[config.mk]
export PLATFORM = asap7
export DESIGN_NAME = rf_write_scheduler
export DESIGN_NICKNAME = d
export VERILOG_FILES = /design/src/rtl/rf_write_scheduler.sv
export SDC_FILE = /design/constraint.sdc
export NUM_CORES = 1
export LEC_CHECK = 0
export BUFFER_PORTS_ARGS = -buffer_cell BUFx2_ASAP7_75t_R
export CORE_MARGIN = 0.75
export CORE_UTILIZATION = 45
export CORNER = WC
export DETAILED_ROUTE_END_ITERATION = 7
export PLACE_DENSITY = 0.87
export SLEW_MARGIN = 20
export SYNTH_ARGS = -nofsm -noshare
export SYNTH_HDL_FRONTEND = slang
export SYNTH_SLANG_ARGS = --single-unit
export TNS_END_PERCENT = 20
[constraint.sdc]
# times in ps, capacitances in fF
create_clock -name clk -period 1130 [get_ports clk]
set_clock_uncertainty 10 [all_clocks]
set_input_delay 56.5 -clock clk [delete_from_list [all_inputs] [get_ports clk]]
set_output_delay 56.5 -clock clk [all_outputs]
set_load 2 [all_outputs]
[src/rtl/rf_write_scheduler.sv]
// rf_write_scheduler
// Shares the single register-file write port among NUM_REQ writeback
// requesters with round-robin valid/ready arbitration, and runs a clear
// sequencer that writes zero to every register, one register per cycle.
// All write-port outputs are registered. Only req_ready is combinational.

module rf_write_scheduler #(
  parameter int DATA_WIDTH    = 32,
  parameter int LOG2_NUM_REGS = 4,
  parameter int NUM_REGS      = 16,
  parameter int NUM_REQ       = 4,
  parameter int LOG2_NUM_REQ  = 2
) (
  input  logic                             clk,
  input  logic                             reset_n,
  input  logic                             clear_req,
  output logic                             clear_busy,
  input  logic [NUM_REQ-1:0]               req_valid,
  output logic [NUM_REQ-1:0]               req_ready,
  input  logic [NUM_REQ*LOG2_NUM_REGS-1:0] req_addr,
  input  logic [NUM_REQ*DATA_WIDTH-1:0]    req_data,
  output logic                             rf_write_en,
  output logic [LOG2_NUM_REGS-1:0]         rf_waddr,
  output logic [DATA_WIDTH-1:0]            rf_wdata,
  output logic [LOG2_NUM_REQ-1:0]          grant_id
);

  typedef enum logic {
    ST_ARB,
    ST_CLEAR
  } state_e;

  state_e                   state_q, state_d;
  logic [LOG2_NUM_REQ-1:0]  rr_ptr_q, rr_ptr_d;
  logic [LOG2_NUM_REGS-1:0] clr_cnt_q, clr_cnt_d;
  logic                     wen_q, wen_d;
  logic [LOG2_NUM_REGS-1:0] waddr_q, waddr_d;
  logic [DATA_WIDTH-1:0]    wdata_q, wdata_d;
  logic [LOG2_NUM_REQ-1:0]  gid_q, gid_d;

  logic                     found;
  logic                     grant;
  logic [LOG2_NUM_REQ-1:0]  winner;
  logic [LOG2_NUM_REQ-1:0]  idx;

  // Round-robin search: first valid requester starting at rr_ptr, wrapping.
  always_comb begin
    found  = 1'b0;
    winner = '0;
    idx    = '0;
    for (int k = 0; k < NUM_REQ; k++) begin
      idx = rr_ptr_q + LOG2_NUM_REQ'(k);
      if (!found && req_valid[idx]) begin
        found  = 1'b1;
        winner = idx;
      end
    end
  end

  // Grant only in ARB with no pending clear; held off entirely during reset.
  always_comb begin
    grant     = reset_n && (state_q == ST_ARB) && !clear_req && found;
    req_ready = grant ? (NUM_REQ'(1) << winner) : '0;
  end

  // Next-state and write-port logic for both the arbiter and the clear sequencer.
  always_comb begin
    state_d   = state_q;
    rr_ptr_d  = rr_ptr_q;
    clr_cnt_d = clr_cnt_q;
    wen_d     = 1'b0;
    waddr_d   = waddr_q;
    wdata_d   = wdata_q;
    gid_d     = gid_q;
    unique case (state_q)
      ST_ARB: begin
        if (clear_req) begin
          state_d   = ST_CLEAR;
          clr_cnt_d = '0;
        end else if (grant) begin
          wen_d    = 1'b1;
          waddr_d  = req_addr[winner*LOG2_NUM_REGS +: LOG2_NUM_REGS];
          wdata_d  = req_data[winner*DATA_WIDTH +: DATA_WIDTH];
          gid_d    = winner;
          rr_ptr_d = winner + LOG2_NUM_REQ'(1);
        end
      end
      ST_CLEAR: begin
        wen_d     = 1'b1;
        waddr_d   = clr_cnt_q;
        wdata_d   = '0;
        gid_d     = '0;
        clr_cnt_d = clr_cnt_q + LOG2_NUM_REGS'(1);
        if (clr_cnt_q == LOG2_NUM_REGS'(NUM_REGS - 1)) begin
          state_d = ST_ARB;
        end
      end
      default: begin
        state_d = ST_ARB;
      end
    endcase
  end

  // State and registered write-port outputs; reset aborts any clear in progress.
  always_ff @(posedge clk or negedge reset_n) begin
    if (!reset_n) begin
      state_q   <= ST_ARB;
      rr_ptr_q  <= '0;
      clr_cnt_q <= '0;
      wen_q     <= 1'b0;
      waddr_q   <= '0;
      wdata_q   <= '0;
      gid_q     <= '0;
    end else begin
      state_q   <= state_d;
      rr_ptr_q  <= rr_ptr_d;
      clr_cnt_q <= clr_cnt_d;
      wen_q     <= wen_d;
      waddr_q   <= waddr_d;
      wdata_q   <= wdata_d;
      gid_q     <= gid_d;
    end
  end

  assign clear_busy  = (state_q == ST_CLEAR);
  assign rf_write_en = wen_q;
  assign rf_waddr    = waddr_q;
  assign rf_wdata    = wdata_q;
  assign grant_id    = gid_q;

endmodule

## Yosys cells after proc, flatten, opt, wreduce, memory -nomap -nowiden

Cells that the tools add are included.

| word-level totals | value |
|---|---|
| memories kept | 0 |
| latch bits | 0 |
| output and inout port bits | 44 |
| ROM bits | 0 |
| bits of input ports | 151 |
| word-level logic and storage cells | 71 |
| register bits after elaboration | 46 |
| bits in writable memories | 0 |

| operators by class | value |
|---|---|
| eq/ne operators | 4 |
| multiply operators | 0 |
| $lt $le $gt $ge | 4 |
| shift operators | 3 |
| bitwise operators | 2 |
| div/mod/pow operators | 0 |
| muxes and demuxes | 34 |
| reduce and logical (&&, ||, !) cells | 12 |
| $add $sub $neg | 5 |

Operators by type and width:

| kind | count |
|---|---|
| indexed part select 128 x 8 -> 32 bit | 1 |
| 2-to-1 mux 32 bit | 2 |
| one-hot mux 32 bit (2 select lines) | 1 |
| 2-to-1 mux 4 bit | 4 |
| one-hot mux 4 bit (2 select lines) | 2 |
| indexed part select 16 x 5 -> 4 bit | 1 |
| less-than comparator 2 x 3 -> 1 bit (second input constant) | 4 |
| 2-to-1 mux 1 bit | 12 |
| 2-to-1 mux 2 bit | 6 |
| binary-select mux 1 bit (select 2 bit) | 4 |
| logical AND 1 bit | 6 |
| inequality test 2 bit (second input constant) | 3 |
| adder 2 x 1 -> 2 bit (second input constant) | 2 |
| adder 2 bit (second input constant) | 2 |
| adder 4 x 1 -> 4 bit (second input constant) | 1 |
| equality test 4 bit (second input constant) | 1 |
| logical NOT 1 bit | 4 |
| one-hot mux 1 bit (2 select lines) | 2 |
| one-hot mux 2 bit (2 select lines) | 1 |
| left shift 1 x 2 -> 4 bit (first input constant) | 1 |
| AND reduction 3 bit | 1 |
| NOT 1 bit | 2 |
| AND reduction 2 bit | 1 |

## Logic depth before layout (Yosys ltp)

Gate-level depths: netlist of run 1.

| depth | value |
|---|---|
| depth in word-level cells | 16 |
| depth in mapped cells | 8 |
| depth with buffers taken out | 7 |

## Least setup slack after synthesis of run 1

No wires, ideal clock.

| path | value |
|---|---|
| path kind | reg2reg |
| from | register rr_ptr_q[1] |
| to | register wdata_q[1], in the netlist rf_wdata[1] |
| required time | 1,084.2 ps |
| cell stages (with the launch flop) | 9 |
| setup time | 35.8 ps |
| slack | 683.4 ps |
| path buffers | 2 |
| arrival | 400.8 ps |
| period minus slack after synthesis | 446.6 ps |
| cell sequence | DFFASRHQNx1 -> AND2x2 -> AO21x2 -> AOI211x1 -> BUFx6f -> BUFx3 -> AND2x2 -> AO21x1 -> AO221x1 |

| on the way | value |
|---|---|
| longest elaborated chain between the ends | 16 |
| elaborated cells on any way between the ends | 32 |
| classes of those cells | add/sub: 3; eq/ne: 1; shift: 1; mux: 19; reduce/logical: 8 |

RTL lines:

| element | line | source |
|---|---|---|
| start, declared | 34 | `logic [LOG2_NUM_REQ-1:0] rr_ptr_q, rr_ptr_d;` |
| start signal, assigned | 116 | `rr_ptr_q <= rr_ptr_d;` |
| branches (longest 16 deep; another with adder 2 x 1 -> 2 bit) | n/a |  |
| end signal, assigned | 120 | `wdata_q <= wdata_d;` |
| end, declared | 38 | `logic [DATA_WIDTH-1:0] wdata_q, wdata_d;` |

Several ways; the timed one is not identified. The select of a mux whose other input is x is not followed.
A chain may end at the register's enable or synchronous reset.

## Worst setup path after layout of run 1

| path | value |
|---|---|
| from | register rr_ptr_q[1] |
| to | register wdata_q[6], in the netlist rf_wdata[6] |

Same word-level chain as after synthesis.

==> results.json, run 1 <==
{
  "status": "completed",
  "synth_flop_cell": "DFFASRHQNx1",
  "row_count": 38,
  "fin_nets": 773,
  "hold_viol_final": 0,
  "antenna_cells": 0,
  "cts_made_buffers": 5,
  "synthArstFlopShare_pct": 100,
  "cts_tree": "built",
  "grt_first_pass_wirelength_um": 1960,
  "cp.buffers_inverters": 2,
  "yosysTopAreaCell": "DFFASRHQNx1",
  "io_buffers": 194,
  "combPwrFrac_pct": 60.9,
  "arrival_ps": 705,
  "wl_per_cell_um": 1.69,
  "vias": 4399,
  "avgSynthCellArea_um2": 0.126,
  "place_congestion": 0.546,
  "syn2layout_area_growth_pct": 34.9,
  "power_density_nw_per_um2": 2480,
  "p_int_mw": 0.0991,
  "seqPwrFrac_pct": 27.0,
  "ios": 195,
  "critPathRequiredTime_ps": 1175,
  "insertion_delay_ps": 85,
  "path_cells": "INVx1 -> AND3x1 -> AO211x2 -> BUFx2 -> AND2x2 -> OA21x2 -> AO221x1",
  "die-area_um2": 144,
  "root_buffer": "BUFx2",
  "synth_area_um2": 49.6,
  "p_switching_mw": 0.0657,
  "drtAntennaViolNets": 0,
  "drt_first_iter_violations": 95,
  "leakagePower_nw": 790,
  "clkPwrFrac_pct": 12.1,
  "track_usage_pct": 10.0,
  "postCtsSetupBuffers": 0,
  "clockBufferDepth": 2,
  "htree_levels": 2,
  "slew_headroom_pct": 36.4,
  "crit_path_start_kind": "flop",
  "cpMaxStageDelayCell": "DFFASRHQNx1",
  "min_period_ps": 660,
  "drt_pass1_iterations": 4,
  "ir_drop_uv": 1140,
  "synthCells": 395,
  "fmax_ghz": 1.51,
  "switching_share_pct": 39.7,
  "die_y_um": 12.0,
  "cp-end-kind": "flop",
  "synth_top_area_share_pct": 35.2,
  "crit_fanout": 38,
  "ys_ff_latch": 46,
  "cp_slowest_stage_delay_ps": 138,
  "cts.repair.resized": 0,
  "maxSlewViolCount": 0,
  "coreArea_um2": 107,
  "globalRoute.totalOverflow": 0,
  "synth_warnings": 1,
  "cts-hold-fix-buffers": 3,
  "totalWireLength_um": 1180,
  "critPathTopFamily": "compound AO/OA/AOI/OAI gates",
  "die_w_um": 12.0,
  "final-setup-viol-count": 0,
  "worst_pin_slew_ps": 204,
  "clock_sinks": 46,
  "clkTransAtPathRegs_ps": 71,
  "fin_crit_sh_pct": 58.4,
  "detailed_place_hpwl_um": 922,
  "fin_util_pct": 62.2,
  "viasPerCell": 6.29,
  "tns_ps": 0,
  "crit_type": "reg -> reg",
  "drc_errors": 0,
  "max-cap-violations": 0,
  "post_route_cells_drive_above_1_share_pct": 61.3,
  "grt_pass1_vias": 4562,
  "synth.distinct_cells": 28,
  "grt_max_degree": 76,
  "seq_area_frac_synth_pct": 35.2,
  "yosys-top-cells-area": "DFFASRHQNx1 35%, AND2x2 21%, AO221x1 9.4%, OA21x2 9.3%, AO21x1 6.3%",
  "rsz0062_at_grt": "false",
  "hp-class": "in -> reg",
  "floorplan.initialDensity_pct": 46.1
}
## cells in the mapped netlist, drive strengths merged, types with 2 or more instances
cell	count
NAND2	4
AND2	120
OAI22	2
XNOR2	2
INV	49
DFFASRHQN	46
AO221	32
OA21	45
OAI21	5
AND3	7
AO21	37
AO22	2
BUF	28
OR3	8
## worst min-delay path, cell delays in order
cell	delay, ps
BUFx2	23
AO21x1	29
AO221x1	34
## stage by stage
| stage | instances | total power, mW | hold WS [ps] | setup WS [ps] | area [um^2] |
|---|---|---|---|---|---|
| after global routing | 699 | 0.174 | 1.81 | 448 | 66.9 |
| after CTS | 696 | 0.164 | 1.11 | 478 | 66.3 |
| after floorplan | 440 | 0.133 | 18.3 | 683 | 51.6 |
| after global placement | 685 | 0.142 | 73.5 | 512 | 65.4 |
| after detailed placement | 685 | 0.144 | 73.5 | 495 | 65.4 |
| final | 699 | 0.166 | 9.83 | 470 | 66.9 |
## logic make-up after synthesis
group,count (synthesis),synth area share (%)
and+or+nand+nor,142,25.3
AOI/OAI and AO/OA,127,28.8
buffers and inverters,77,9.96
DFF,46,35.2
xor gates and xnor gates,2,0.647
other,1,0.0882
## layout make-up
type	count	area [um^2]
fill	590	40.6
multi-input combinational	271	27.2
sequential	46	17.4
timing repair buffer	203	15.2
tap	76	2.22
inverter	49	2.14
tie	46	2.01
clock buffer	6	0.569
clock inverter	2	0.190
## per-layer routing
metal	GRT usage, %	wire (um)	up-vias
M1	-	-	1730
M2	21.5	399	2219
M3	19.9	557	340
M4	3.56	145	110
M5	4.16	78	0
M6	0	0	0
M7	0	0	-
## sequential cells by signal, indices dropped and copies added, names as in the netlist
signal	flops
grant_id	2
rr_ptr_q	2
clear_busy	1
rf_wdata	32
clr_cnt_q	4
rf_waddr	4
rf_write_en	1
## cells in the final DEF, fill, tap and decap left out
master / n
AOI21x1: 1
INVx4: 1
OA211x2: 1
INVx1: 49
OR2x2: 1
NAND2x1: 4
BUFx2: 205
DFFASRHQNx1: 46
OR4x1: 1
AO221x1: 32
AO21x1: 36
AO211x2: 1
TIEHIx1: 46
AOI211x1: 1
INVx5: 1
AO22x1: 2
AND3x1: 7
BUFx3: 1
OAI22x1: 2
XNOR2x2: 2
AND2x4: 1
AO21x2: 1
OAI21x1: 5
OR3x1: 8
BUFx12: 1
AND2x2: 119
OA21x2: 45
BUFx12f: 1
NAND3x1: 1
BUFx10: 1
## power by group through the flow
stage	Clock [mW]	Sequential, mW	Combinational [mW]
after detailed placement	0	0.0456	0.0986
after global routing	0.0216	0.0454	0.107
after CTS	0.0205	0.0448	0.0991
after floorplan	0	0.0428	0.0898
after global placement	0	0.0453	0.0970
final	0.0201	0.0447	0.101
## final timing paths
check	startpoint	to	slack, ps	depth (start not counted)
max reg2reg	rr_ptr_q[1]$_DFFE_PN0P_	rf_wdata[6]$_DFFE_PN0P_	470	7
max	rr_ptr_q[1]$_DFFE_PN0P_	rf_wdata[6]$_DFFE_PN0P_	470	7
max in group asynchronous	reset_n	clear_busy$_DFF_PN0_	1016	3
min	req_data[80]	rf_wdata[16]$_DFFE_PN0P_	10	3
min in group asynchronous	reset_n	rf_waddr[0]$_DFFE_PN0P_	22	3
min reg2reg	grant_id[0]$_DFFE_PN0P_	grant_id[0]$_DFFE_PN0P_	72	1
(Power assumes the default switching activity.)
==> run 2, diff against run 1 <==
==> constraint.sdc (replaced) <==
# times in ps, capacitances in fF
create_clock -name clk -period 620 [get_ports clk]
set_clock_uncertainty 10 [all_clocks]
set_input_delay 31 -clock clk [delete_from_list [all_inputs] [get_ports clk]]
set_output_delay 31 -clock clk [all_outputs]
set_load 2 [all_outputs]
==> results.json, run 2 (same netlist as run 1, synthesis figures left out) <==
{
  "worst_pin_slew_ps": 199,
  "ir_drop_uv": 2340,
  "place_congestion": 0.538,
  "cp.buffers_inverters": 2,
  "crit_path_start_kind": "flop",
  "row_count": 38,
  "post_route_cells_drive_above_1_share_pct": 63.3,
  "cp-end-kind": "output port",
  "fmax_ghz": 1.78,
  "die_w_um": 12.0,
  "cp_slowest_stage_delay_ps": 133,
  "drt_pass1_iterations": 4,
  "fin_util_pct": 64.4,
  "viasPerCell": 6.43,
  "vias": 4716,
  "totalWireLength_um": 1310,
  "cts_made_buffers": 5,
  "cts_tree": "built",
  "arrival_ps": 519,
  "use_m3_pct": 22.8,
  "detailed_place_hpwl_um": 982,
  "crit_fanout": 37,
  "use_m4_pct": 3.72,
  "rsz0062_at_grt": "false",
  "mostFrequentLayoutCells": "241 x BUFx2, 119 x AND2x2, 49 x INVx1",
  "crit_type": "reg -> out",
  "floorplan.initialDensity_pct": 46.1,
  "die-area_um2": 144,
  "coreArea_um2": 107,
  "hp-class": "in -> reg",
  "critPathRequiredTime_ps": 579,
  "drtAntennaViolNets": 0,
  "wl_per_cell_um": 1.79,
  "slew_headroom_pct": 37.9,
  "tns_ps": 0,
  "maxSlewViolCount": 0,
  "drc_errors": 0,
  "clockBufferDepth": 2,
  "status": "completed",
  "min_period_ps": 560,
  "io_buffers": 194,
  "hold_viol_final": 0,
  "clkTransAtPathRegs_ps": 68,
  "root_buffer": "BUFx2",
  "postCtsSetupBuffers": 0,
  "globalRoute.totalOverflow": 0,
  "path_cells": "AND2x2 -> AO21x2 -> AOI211x1 -> BUFx3 -> AND3x1 -> BUFx2",
  "drt_first_iter_violations": 116,
  "critPathTopFamily": "flip-flops",
  "htree_levels": 2,
  "fin_crit_sh_pct": 90.4,
  "grt_max_degree": 76,
  "ios": 195,
  "leakagePower_nw": 817,
  "die_y_um": 12.0,
  "largest_register_ffs": 32,
  "max-cap-violations": 0,
  "fin_nets": 807,
  "syn2layout_area_growth_pct": 39.4,
  "clock_sinks": 46,
  "grt_pass1_vias": 4723,
  "power_density_nw_per_um2": 4410,
  "grt_first_pass_wirelength_um": 2100,
  "top_usage_layer": "M3",
  "totalPowerFinal_mw": 0.305,
  "grt_util_m2_pct": 22.3,
  "insertion_delay_ps": 87,
  "final-setup-viol-count": 0,
  "cpMaxStageDelayCell": "DFFASRHQNx1",
  "layout_commonest_cell": "BUFx2",
  "track_usage_pct": 11.0,
  "antenna_cells": 0
}
-- run 2: per-layer routing --
metal	up-vias	routed length, um
M7	-	0
M6	0	0
M5	0	90
M4	118	157
M3	397	632
M2	2403	428
M1	1798	-
-- run 2: final timing paths --
path / endpoint / slack (ps) / cells past startpoint / startpoint
setup / recovery: req_ready[3] / 60 / 6 / rr_ptr_q[1]$_DFFE_PN0P_
hold / removal: rr_ptr_q[1]$_DFFE_PN0P_ / 10 / 4 / req_valid[1]
setup reg to reg: rf_wdata[6]$_DFFE_PN0P_ / 84 / 7 / rr_ptr_q[1]$_DFFE_PN0P_
hold reg to reg: grant_id[0]$_DFFE_PN0P_ / 74 / 1 / grant_id[0]$_DFFE_PN0P_
max in group asynchronous: rf_wdata[22]$_DFFE_PN0P_ / 509 / 4 / reset_n
min in group asynchronous: rf_waddr[0]$_DFFE_PN0P_ / 25 / 4 / reset_n
-- run 2: final cells by class --
cell class | count | area [um^2]
tap | 76 | 2.22
tie | 46 | 2.01
inverter | 49 | 2.14
clock buffer | 8 | 0.816
timing repair buffer | 237 | 17.4
sequential | 46 | 17.4
fill | 549 | 38.3
multi-input combinational | 271 | 27.2
-- run 2: tightest hold or removal path: stages --
cell and delay (ps):
BUFx2 23, OR4x1 29, NAND3x1 21, OA21x2 38
-- run 2: stage by stage --
step	cell area (um^2)	setup slack, ps	cells	hold WS [ps]
2_1_floorplan	51.6	173	440	-7.25
3_3_place_gp	65.6	114	687	60.1
3_5_place_dp	65.6	102	687	61.9
4_1_cts	69.2	24.7	733	4.78
5_1_grt	69.2	32.2	733	1.16
6_report	69.2	59.5	733	9.77
-- run 2: repair_timing --
action / in CTS / in global routing
hold buffers: 38 / 0
setup endpoints to repair: 0 / 1
resized for setup: 0 / 1
hold endpoints to repair: 60 / 0
-- run 2: report_power, final --
group	total (mW)	internal [mW]	switching, mW
combinational	0.187	0.0986	0.0875
sequential	0.0794	0.0679	0.0114
clock	0.0391	0.0172	0.0219
==> run 3, diff against run 2 <==
--- a/config.mk
+++ b/config.mk
@@ -7,10 +7,10 @@
 export LEC_CHECK = 0
 export BUFFER_PORTS_ARGS = -buffer_cell BUFx2_ASAP7_75t_R
 export CORE_MARGIN = 0.75
-export CORE_UTILIZATION = 45
+export CORE_UTILIZATION = 48
 export CORNER = WC
 export DETAILED_ROUTE_END_ITERATION = 7
-export PLACE_DENSITY = 0.87
+export PLACE_DENSITY = 0.92
 export SLEW_MARGIN = 20
 export SYNTH_ARGS = -nofsm -noshare
 export SYNTH_HDL_FRONTEND = slang
==> results.json, run 3 (same netlist as run 1, synthesis figures left out) <==
{
  "status": "finished with violations",
  "violations": "hold timing",
  "p_switching_mw": 0.120,
  "critPathRequiredTime_ps": 579,
  "hold_viol_final": 2,
  "p_int_mw": 0.183,
  "drtAntennaViolNets": 0,
  "largest_register_ffs": 32,
  "worst_pin_slew_ps": 197,
  "grt_max_degree": 76,
  "ios": 195,
  "root_buffer": "BUFx2",
  "rsz0062_at_grt": "false",
  "crit_fanout": 37,
  "fmax_ghz": 1.72,
  "drt_pass1_iterations": 4,
  "insertion_delay_ps": 87,
  "grt_util_m2_pct": 23.3,
  "use_m4_pct": 3.87,
  "switching_share_pct": 39.4,
  "crit_path_start_kind": "flop",
  "wl_per_cell_um": 1.80,
  "reg2reg_depth": 7,
  "syn2layout_area_growth_pct": 39.0,
  "vias": 4643,
  "place_ws_ps": 104,
  "track_usage_pct": 11.8,
  "totalPowerFinal_mw": 0.304,
  "floorplan.initialDensity_pct": 48.9,
  "top_usage_layer": "M3",
  "fin_crit_sh_pct": 94.0,
  "setup_ws_ps": 37.5,
  "hp-class": "in -> async",
  "grt_pass1_vias": 4858,
  "r2r-start": "rr_ptr_q[1]$_DFFE_PN0P_",
  "totalWireLength_um": 1310,
  "die-area_um2": 136,
  "place_congestion": 0.551,
  "io_buffers": 194,
  "tns_ps": 0,
  "power_density_nw_per_um2": 4410,
  "cp-end-kind": "output port",
  "cts_made_buffers": 5,
  "combPwrFrac_pct": 61.0,
  "place_inst": 685,
  "layout.area.seq_um2": 17.4,
  "grt_first_pass_wirelength_um": 2120,
  "max-cap-violations": 0,
  "seqPwrFrac_pct": 26.2,
  "cpMaxStageDelayCell": "DFFASRHQNx1",
  "multi_input_comb_area_um2": 27.2,
  "globalRoute.totalOverflow": 0,
  "detailed_place_hpwl_um": 974,
  "cp_common_cell": "BUFx2",
  "viasPerCell": 6.37,
  "use_m3_pct": 25.1,
  "clockBufferDepth": 2,
  "maxSlewViolCount": 0,
  "whs_ps": -1.13,
  "min_period_ps": 583,
  "die_w_um": 11.7,
  "leakagePower_nw": 814,
  "crit_type": "reg -> out",
  "antenna_cells": 0,
  "rr_endpoint": "rf_wdata[30]$_DFFE_PN0P_",
  "layout.cells.non_filler": 729,
  "mostFrequentLayoutCells": "240 x BUFx2, 119 x AND2x2, 49 x INVx1",
  "arrival_ps": 542,
  "clkTransAtPathRegs_ps": 69,
  "rrSetupSlack_ps": 78,
  "fin_nets": 805,
  "post_route_cells_drive_above_1_share_pct": 63.2,
  "cts_tree": "built",
  "drt_first_iter_violations": 112,
  "cp_slowest_stage_delay_ps": 132,
  "clock_sinks": 46,
  "htree_levels": 2,
  "clkPwrFrac_pct": 12.8,
  "slew_headroom_pct": 38.4,
  "drc_errors": 0,
  "ir_drop_uv": 2770,
  "die_y_um": 11.7,
  "path_cells": "AND2x2 -> AO21x2 -> AOI211x1 -> BUFx2 -> AND3x1 -> BUFx2",
  "final-setup-viol-count": 0,
  "layout_commonest_cell": "BUFx2",
  "fillers": 528,
  "coreArea_um2": 101,
  "row_count": 37
}
## run 3: cell count changes in the layout (fill, tap and decap cells not counted), sizes merged
cell,delta
BUF,-2
## run 3: worst max path at each step
stage                                        from                        to
final                     rr_ptr_q[1]$_DFFE_PN0P_              req_ready[1]
after global routing      rr_ptr_q[1]$_DFFE_PN0P_              req_ready[3]
after CTS                 rr_ptr_q[1]$_DFFE_PN0P_              req_ready[1]
after detailed placement  rr_ptr_q[1]$_DFFE_PN0P_  rf_wdata[27]$_DFFE_PN0P_
after global placement    rr_ptr_q[1]$_DFFE_PN0P_   rf_wdata[8]$_DFFE_PN0P_
after floorplan           rr_ptr_q[1]$_DFFE_PN0P_   rf_wdata[1]$_DFFE_PN0P_
## run 3: what timing repair did
action                                 4_1_cts  5_1_grt
endpoints found under the hold margin       56        0
gates resized for setup                      0        0
setup buffers                                0        0
hold buffers                                36        0
## run 3: routing by layer
metal,share of wire [%],routed length (um)
M2,30,399
M3,48,635
M4,13,167
M5,8.0,105
M6,0,0
M7,0.076,1
## run 3: critical path: cells and delay by family, from the launching register on
family                 cells  cell delay (ps)
buffers and inverters      2              136
DFF                        1              132
and+or+nand+nor            2              117
AOI/OAI and AO/OA          2               69
## run 3: metrics by stage
stage / area [um^2] / util, %
floorplan: 51.6 / -
global placement: 65.5 / 64.6
finish: 68.9 / 68.0
CTS: 68.9 / 68.0
global route: 68.9 / 68.0
detailed placement: 65.5 / 64.6
## run 3: layout make-up
cell class | count | area share [%]
Clock buffer | 8 | 1.18
Inverter | 49 | 3.11
Multi-Input combinational cell | 271 | 39.4
Sequential cell | 46 | 25.3
Tap cell | 74 | 3.13
Tie cell | 46 | 2.92
Timing Repair Buffer | 235 | 25.0
## run 3: power groups by stage
| stage | sequential, mW | clock, mW | combinational (mW) |
|---|---|---|---|
| finish | 0.0795 | 0.0388 | 0.185 |
| global route | 0.0803 | 0.0414 | 0.195 |
| CTS | 0.0794 | 0.0394 | 0.184 |
| detailed placement | 0.0809 | 0 | 0.181 |
| global placement | 0.0806 | 0 | 0.178 |
| floorplan | 0.0779 | 0 | 0.163 |
